**src/rtl/mips_harness_pkg.sv**
```systemverilog
// mips_harness_pkg
//   Shared types and helpers for the MIPS pipeline harness blocks.
//   - state_e   : reset-sequencer state encoding (3 bits)
//   - cnt_width : counter width needed to hold values 0..max_val (min 1)
package mips_harness_pkg;

    typedef enum logic [2:0] {
        ST_ASSERT  = 3'd0,
        ST_RELEASE = 3'd1,
        ST_RUN     = 3'd2,
        ST_HALTED  = 3'd3,
        ST_TIMEOUT = 3'd4
    } state_e;

    function automatic int cnt_width(input int max_val);
        return (max_val < 1) ? 1 : $clog2(max_val + 1);
    endfunction

endpackage

```
**src/rtl/rst_sync2.sv**
```systemverilog
// rst_sync2
//   Two-flop reset synchronizer: asserts asynchronously, releases on the
//   second rising clock edge after rst_ni goes high.
//   Ports:
//     clk_i  : destination clock
//     rst_ni : asynchronous active-low reset
//     rel_o  : 1 once reset release has been synchronized into clk_i
module rst_sync2 (
    input  logic clk_i,
    input  logic rst_ni,
    output logic rel_o
);

    logic sync1_q;
    logic sync2_q;

    always_ff @(posedge clk_i or negedge rst_ni) begin
        if (!rst_ni) begin
            sync1_q <= 1'b0;
            sync2_q <= 1'b0;
        end else begin
            sync1_q <= 1'b1;
            sync2_q <= sync1_q;
        end
    end

    assign rel_o = sync2_q;

endmodule

```
**src/rtl/mips_rst_seq.sv**
```systemverilog
// mips_rst_seq
//   Reset sequencer and run monitor. Turns the board reset into N_CH
//   staggered active-high channel resets, then counts RUN cycles until halt
//   or watchdog expiry. sw_rst_req restarts the sequence without the
//   synchronizer latency.
//   Ports:
//     clk          : system clock, rising edge
//     reset        : asynchronous active-low board reset
//     sw_rst_req   : synchronous software restart request
//     halt         : core finished (honoured only in RUN)
//     ch_rst       : per-channel reset, active-high
//     all_released : every channel released (RUN / HALTED)
//     run_cycles   : saturating count of RUN cycles
//     done         : halt observed
//     timeout      : watchdog expired
//     state_dbg_o  : current FSM state (debug visibility)
module mips_rst_seq
    import mips_harness_pkg::*;
#(
    parameter int N_CH        = 4,
    parameter int HOLD_CYCLES = 10,
    parameter int STAGGER     = 2,
    parameter int CNT_W       = 32,
    parameter int WDT_CYCLES  = 0
) (
    input  logic             clk,
    input  logic             reset,
    input  logic             sw_rst_req,
    input  logic             halt,
    output logic [N_CH-1:0]  ch_rst,
    output logic             all_released,
    output logic [CNT_W-1:0] run_cycles,
    output logic             done,
    output logic             timeout,
    output logic [2:0]       state_dbg_o
);

    localparam int HOLD_W = cnt_width(HOLD_CYCLES - 1);
    localparam int STAG_W = cnt_width((N_CH - 1) * STAGGER);

    localparam logic [HOLD_W-1:0] HOLD_LAST = HOLD_W'(HOLD_CYCLES - 1);
    localparam logic [STAG_W-1:0] STAG_LAST = STAG_W'((N_CH - 1) * STAGGER);
    localparam logic [CNT_W-1:0]  RUN_MAX   = '1;
    localparam logic [CNT_W-1:0]  WDT_LAST  = CNT_W'(WDT_CYCLES - 1);

    state_e            state_q;
    logic [N_CH-1:0]   ch_rst_q;
    logic              all_rel_q;
    logic [CNT_W-1:0]  run_q;
    logic              done_q;
    logic              timeout_q;
    logic [HOLD_W-1:0] hold_q;
    logic [STAG_W-1:0] stag_q;

    logic              sync_rel;
    logic [STAG_W-1:0] stag_d;
    logic [CNT_W-1:0]  run_d;

    rst_sync2 u_sync (
        .clk_i  (clk),
        .rst_ni (reset),
        .rel_o  (sync_rel)
    );

    // stag_d is the number of edges since entering RELEASE, counting this one.
    assign stag_d = stag_q + STAG_W'(1);
    assign run_d  = (run_q == RUN_MAX) ? run_q : run_q + CNT_W'(1);

    always_ff @(posedge clk or negedge reset) begin
        if (!reset) begin
            state_q   <= ST_ASSERT;
            ch_rst_q  <= '1;
            all_rel_q <= 1'b0;
            run_q     <= '0;
            done_q    <= 1'b0;
            timeout_q <= 1'b0;
            hold_q    <= '0;
            stag_q    <= '0;
        end else if (sw_rst_req) begin
            // Synchronizer is left alone, so hold counting resumes next edge.
            state_q   <= ST_ASSERT;
            ch_rst_q  <= '1;
            all_rel_q <= 1'b0;
            run_q     <= '0;
            done_q    <= 1'b0;
            timeout_q <= 1'b0;
            hold_q    <= '0;
            stag_q    <= '0;
        end else begin
            case (state_q)
                ST_ASSERT: begin
                    if (sync_rel) begin
                        if (hold_q == HOLD_LAST) begin
                            ch_rst_q[0] <= 1'b0;
                            hold_q      <= '0;
                            stag_q      <= '0;
                            if (N_CH == 1) begin
                                state_q   <= ST_RUN;
                                all_rel_q <= 1'b1;
                            end else begin
                                state_q <= ST_RELEASE;
                            end
                        end else begin
                            hold_q <= hold_q + HOLD_W'(1);
                        end
                    end
                end
                ST_RELEASE: begin
                    stag_q <= stag_d;
                    for (int i = 1; i < N_CH; i++) begin
                        if (stag_d == STAG_W'(i * STAGGER)) begin
                            ch_rst_q[i] <= 1'b0;
                        end
                    end
                    if (stag_d == STAG_LAST) begin
                        state_q   <= ST_RUN;
                        all_rel_q <= 1'b1;
                    end
                end
                ST_RUN: begin
                    // halt wins over a coincident watchdog expiry.
                    if (halt) begin
                        state_q <= ST_HALTED;
                        done_q  <= 1'b1;
                    end else begin
                        run_q <= run_d;
                        if ((WDT_CYCLES != 0) && (run_q == WDT_LAST)) begin
                            state_q   <= ST_TIMEOUT;
                            timeout_q <= 1'b1;
                            ch_rst_q  <= '1;
                            all_rel_q <= 1'b0;
                        end
                    end
                end
                ST_HALTED, ST_TIMEOUT: begin
                    state_q <= state_q;
                end
                default: begin
                    state_q  <= ST_ASSERT;
                    ch_rst_q <= '1;
                end
            endcase
        end
    end

    assign ch_rst       = ch_rst_q;
    assign all_released = all_rel_q;
    assign run_cycles   = run_q;
    assign done         = done_q;
    assign timeout      = timeout_q;
    assign state_dbg_o  = state_q;

endmodule

```
**config.mk**
```make
export PLATFORM = asap7
export DESIGN_NAME = mips_rst_seq
export DESIGN_NICKNAME = d
export VERILOG_FILES = /design/src/rtl/mips_harness_pkg.sv /design/src/rtl/rst_sync2.sv /design/src/rtl/mips_rst_seq.sv
export SDC_FILE = /design/constraint.sdc
export NUM_CORES = 1
export LEC_CHECK = 0
export ABC_AREA = 0
export BUFFER_PORTS_ARGS = -buffer_cell BUFx2_ASAP7_75t_R
export CAP_MARGIN = 10
export CELL_PAD_IN_SITES_DETAIL_PLACEMENT = 0
export CELL_PAD_IN_SITES_GLOBAL_PLACEMENT = 2
export CORE_MARGIN = 1
export CORE_UTILIZATION = 30
export CORNER = BC
export CTS_CLUSTER_DIAMETER = 25
export CTS_CLUSTER_SIZE = 30
export DETAILED_ROUTE_END_ITERATION = 10
export PLACE_DENSITY = 0.7
export SLEW_MARGIN = 20
export SYNTH_ARGS = -nofsm -noshare
export SYNTH_HDL_FRONTEND = slang
export SYNTH_HIERARCHICAL = 1
export SYNTH_MINIMUM_KEEP_SIZE = 0
export SYNTH_SLANG_ARGS = --single-unit
```
**constraint.sdc**
```tcl
# times in ps, capacitances in fF
create_clock -name clk -period 250 [get_ports clk]
set_input_delay 50 -clock clk [delete_from_list [all_inputs] [get_ports clk]]
set_output_delay 50 -clock clk [all_outputs]
set_load 10 [all_outputs]
```
After elaboration in Yosys (flattened, before gate mapping)
Cells that the tools add are included.

Input port bits: 4. Flip-flop bits (word level): 50. Output and inout bits: 42.

Muxes and demuxes: 32. Reductions and logical operators: 21. Eq/ne operators: 20. Add/subtract/negate cells: 3.

Operators with widths (number): $mux W32 (4); $add A32 B1 Y32 const B (1); $eq A32 B32 Y1 const B (1); $mux W3 (8); $mux W4 (5); $ne A3 B3 Y1 const B (5); $pmux W3 S2 (2); $pmux W3 S4 (1); $reduce_and A2 Y1 (6); $reduce_bool A2 Y1 (6); $mux W1 (11); $eq A3 B2 Y1 const B (3); $eq A3 B3 Y1 const B (3); $reduce_and A3 Y1 (3); $reduce_or A4 Y1 (2); $ne A2 B2 Y1 const B (3); $reduce_and A5 Y1 (1); $add A4 B1 Y4 const B (1); $eq A4 B4 Y1 const B (1); $ne A2 B1 Y1 const B (2); $add A3 B1 Y3 const B (1); $eq A3 B1 Y1 const B (1); $logic_not A3 Y1 (1); $ne A3 B2 Y1 const B (1); 3 further kinds (3).

Logic depth before layout (Yosys ltp)
Depth in word-level cells: 5. Depth in mapped cells: 7. Depth with buffers taken out: 6.

By module
Netlist, hierarchy kept.

Modules (own cells, without submodules): mips_rst_seq (sequential area each 17.817 um2, cells each 295, area each 40.343 um2, times used 1); rst_sync2 (sequential area each 0.758 um2, cells each 5, area each 0.948 um2, times used 1).

Worst setup path before layout
OpenSTA, ideal clock, no wires.

Path kind: reg-to-reg. Start point: register run_q[4] (netlist: run_cycles[4]). End point: register run_q[31] (netlist: run_cycles[31]). Setup time: 15.3 ps. Period minus slack after synthesis: 231.0 ps. Data arrival time: 215.7 ps. Slack: 19.0 ps. Stages on the path, launching flop included: 7. Cell sequence: DFFASRHQNx1 -> OR5x1 -> OR5x1 -> BUFx6f -> OR3x1 -> OR5x1 -> AOI21x1.

Longest elaborated chain between the ends: 5. Elaborated cells between the ends (all ways): 8. Classes of those cells: add/sub (1); eq/ne (2); mux (4); reduce/logical (1).

Ends and longest elaborated chain: start, declared (line mips_rst_seq.sv:49) `logic [CNT_W-1:0] run_q;`; start signal, assigned (line mips_rst_seq.sv:126) `run_q <= run_d;`; $add A32 B1 Y32 (line mips_rst_seq.sv:67) `assign run_d = (run_q == RUN_MAX) ? run_q : run_q + CNT_W'(1);`; $mux W32 (line mips_rst_seq.sv:67); $mux W32 (line mips_rst_seq.sv:122) `if (halt) begin`; $mux W32 (line mips_rst_seq.sv:90) `case (state_q)`; $mux W32 (line mips_rst_seq.sv:79) `end else if (sw_rst_req) begin`.

Several ways; a longest one is shown, not always the timed one. The select of a mux whose other input is x is not followed. A chain may end at the register's enable or synchronous reset.

Worst setup path after layout
Start point: register run_q[7] (netlist: run_cycles[7]). End point: register run_q[18] (netlist: run_cycles[18]).

The elaborated chain is that of the path after synthesis.

==> key figures <==
Routing
  • Via count: 3175
  • Drt total wl: 940 um
  • Number of vias per cell: 6.43
  • Iter 0 DRT Violations: 49
  • ANT nets after route: 0
  • Drt first pass iters: 4
  • DRC viols: 0
  • DR WL/cell: 1.90 um

Timing
  • Final setup viols: 0
  • Fin. max-slew vios: 0
  • Slew headroom: 60.5%
  • RSZ-0062 raised after global routing: false
  • Post-route clock period utilization: 96.5%
  • Worst Tran Pin Value: 126 ps
  • Fmax: 4.15 GHz
  • TNS Setup: 0 ps
  • Clock skew: 3.89 ps
  • Period minus WS final: 241 ps
  • Fin. Hold Viols: 0

Yosys
  • Dominant cells by area after synthesis: DFFASRHQNx1 (45%), INVx1 (5.2%), AND3x1 (4.7%), OR3x1 (4.4%), OR4x1 (4.2%)
  • Synthesized instance count: 300
  • Seq/Total Area, Yosys: 45.0%
  • Synth warnings: 33
  • Cell variety after synth: 32
  • Flops & latches, synth: 49
  • Dominant cell type by area after synthesis: DFFASRHQNx1
  • Syn Area/Cell: 0.138 sq um
  • Synth top area share: 45.0%
  • Cell Area, Synth: 41.3 sq um

Cells and area
  • Ant diodes: 0
  • Area growth syn-to-layout: 23.5%
  • Post-route cell area: 51.0 sq um
  • # nets final: 411
  • Fill count: 710
  • Fraction of layout cells with a size suffix above 1: 29.4%
  • Layout Utilization: 37.7%
  • Finished Layout Cells: 494

Worst setup path
  • Crit-path max FO: 6
  • Worst endpoint data arrival time: 274 ps
  • Setup crit end kind: flip-flop
  • R2R depth: 6
  • Critical path class: flip-flop to flip-flop
  • RR Endpoint: run_cycles[18]
  • CP required: 282 ps
  • Worst r2r src: run_cycles[7]
  • R2r setup slk: 9 ps
  • Worst setup SP type: flip-flop

Global route
  • Congestion Overflow GR: 0
  • First-pass GRT wire length: 1500 um
  • Number of global-route vias before repair: 2962
  • Largest net degree at the start of global routing: 34
  • GRT Util Overall: 6.10%

Power and ir drop
  • Power Total: 0.411 mW
  • Switching share of total power: 31.2%
  • Pwr dens: 8050 nW/um^2
  • Combinational power share: 7.8%
  • Clock power frac: 50.1%
  • Internal power: 0.283 mW
  • Sequential share of power: 42.1%
  • Switch Pwr: 0.128 mW
  • Worst VDD drop: 2.47 mV
  • Leakage: 26.1 nW

Placement
  • Detail Placement HPWL: 686 um
  • GP Congestion: 0.531
  • Inst Count DP: 486
  • Count of input and output buffers: 43
  • Placed inst area: 49.9 sq um

Floorplanning
  • Top-Level Pins: 46
  • Site row count: 43
  • Die X: 13.7 um
  • Core area: 135 sq um
  • Die Y: 13.7 um
  • Die area: 189 sq um
  • Initial Utilization: 30.5%

CTS
  • CTS Sinks: 49
  • H-tree lvl count: 2
  • Number of CTS-inserted buffers: 5
  • CTS tree: done
  • Worst skew pair latency: 45 ps
  • # Post-CTS Setup Buffers: 0
  • Longest Clk Path Bufs: 2
  • Cell chosen for the clock root: BUFx4
  • Hold-fix buffer count after cts: 0
  • Reg clk slew, reported paths: 22 ps
  • Post-CTS sizing: 0

Flow run
  • Max cap viols: 0

Status
  • Status: finished, final reports clean

Min path
  • HP Class: primary input to async pin
## power by group through the flow
stage | logic (mW) | registers (mW) | clock network (mW)
after floorplan | 0.0244 | 0.178 | 0
after global routing | 0.0349 | 0.173 | 0.218
after detailed placement | 0.0324 | 0.179 | 0
after global placement | 0.0327 | 0.179 | 0
final | 0.0322 | 0.173 | 0.206
after CTS | 0.0324 | 0.173 | 0.209
## logic make-up (layout without fill, tap and decap cells)
group	after synthesis	in the layout	synth area share [%]
xor+xnor	1	1	0.388
simple gates	114	114	26.3
compound gates	65	65	19.3
flops	49	49	45.0
other cells	3	52	0.318
buf+inv	68	127	8.72
## critical path, stage by stage, from the launching register on
cell,delay [ps]
DFFASRHQNx1,45
OR5x1,47
OR5x1,52
BUFx3,25
OR3x1,28
OAI21x1,11
AND3x1,19
## flip-flops by register name, summed over array words and instances (netlist names)
signal          flops
run_cycles         32
ch_rst              4
hold_q              4
stag_q              3
state_dbg_o         2
all_released        1
done                1
u_sync/rel_o        1
u_sync/sync1_q      1
## area by class of cell
| type | instances | area, sq um | area share [%] |
|---|---|---|---|
| multi-input combinational | 180 | 19.0 | 37.2 |
| sequential | 49 | 18.6 | 36.4 |
| timing repair buffer | 67 | 5.23 | 10.3 |
| tap | 86 | 2.51 | 4.92 |
| inverter | 52 | 2.35 | 4.60 |
| tie | 52 | 2.27 | 4.46 |
| clock buffer | 7 | 0.977 | 1.92 |
| clock inverter | 1 | 0.0875 | 0.172 |
## cell usage in the layout (no fill, tap or decap), types with 5 or more instances in the layout
| master | count |
|---|---|
| OAI21x1 | 13 |
| BUFx4 | 5 |
| AND3x1 | 22 |
| AO21x1 | 11 |
| OR4x1 | 17 |
| TIEHIx1 | 50 |
| AOI21x1 | 5 |
| OR5x1 | 9 |
| AO32x1 | 6 |
| OA21x2 | 11 |
| DFFASRHQNx1 | 49 |
| OA211x2 | 9 |
| OR3x1 | 21 |
| INVx1 | 49 |
| OR2x2 | 7 |
| BUFx3 | 24 |
| NAND2x1 | 10 |
| NOR2x1 | 15 |
| BUFx2 | 43 |
| AO31x2 | 5 |
## Yosys cell counts (all sizes together)
cell	count
AND2	3
AND3	22
AND4	4
AND5	2
AO21	11
AO31	5
AO32	6
AO33	2
AOI21	5
BUF	16
DFFASRHQN	49
INV	52
NAND2	10
NOR2	15
NOR3	3
OA21	11
OA211	9
OA22	1
OA31	2
OAI21	13
OR2	7
OR3	21
OR4	18
OR5	9
TIEHI	2
TIELO	1
XNOR2	1
## metal layers
layer / wire length, um / up-vias / track usage (%)
M7: 0 / - / 0
M3: 468 / 131 / 12.5
M5: 19 / 0 / 1.26
M4: 47 / 31 / 1.60
M6: 0 / 0 / 0
M1: - / 1213 / -
M2: 405 / 1800 / 14.3
## how the worst max path moves through the flow
stage	from	end	slack (ps)	depth (start not counted)
2_1_floorplan	run_cycles[4]	run_cycles[31]	19	6
3_3_place_gp	run_cycles[7]	run_cycles[18]	15	6
3_5_place_dp	run_cycles[7]	run_cycles[18]	13	6
4_1_cts	run_cycles[7]	run_cycles[18]	10	6
5_1_grt	run_cycles[7]	run_cycles[18]	5	6
6_report	run_cycles[7]	run_cycles[18]	9	6
## through the flow
step                      hold WS, ps  setup WS (ps)
final                            25.3           8.85
after CTS                        26.6           10.2
after floorplan                  24.2           19.0
after global routing             27.7           4.64
after detailed placement         34.7           13.3
after global placement           34.4           14.7
Power figures use the tool's default switching activity.
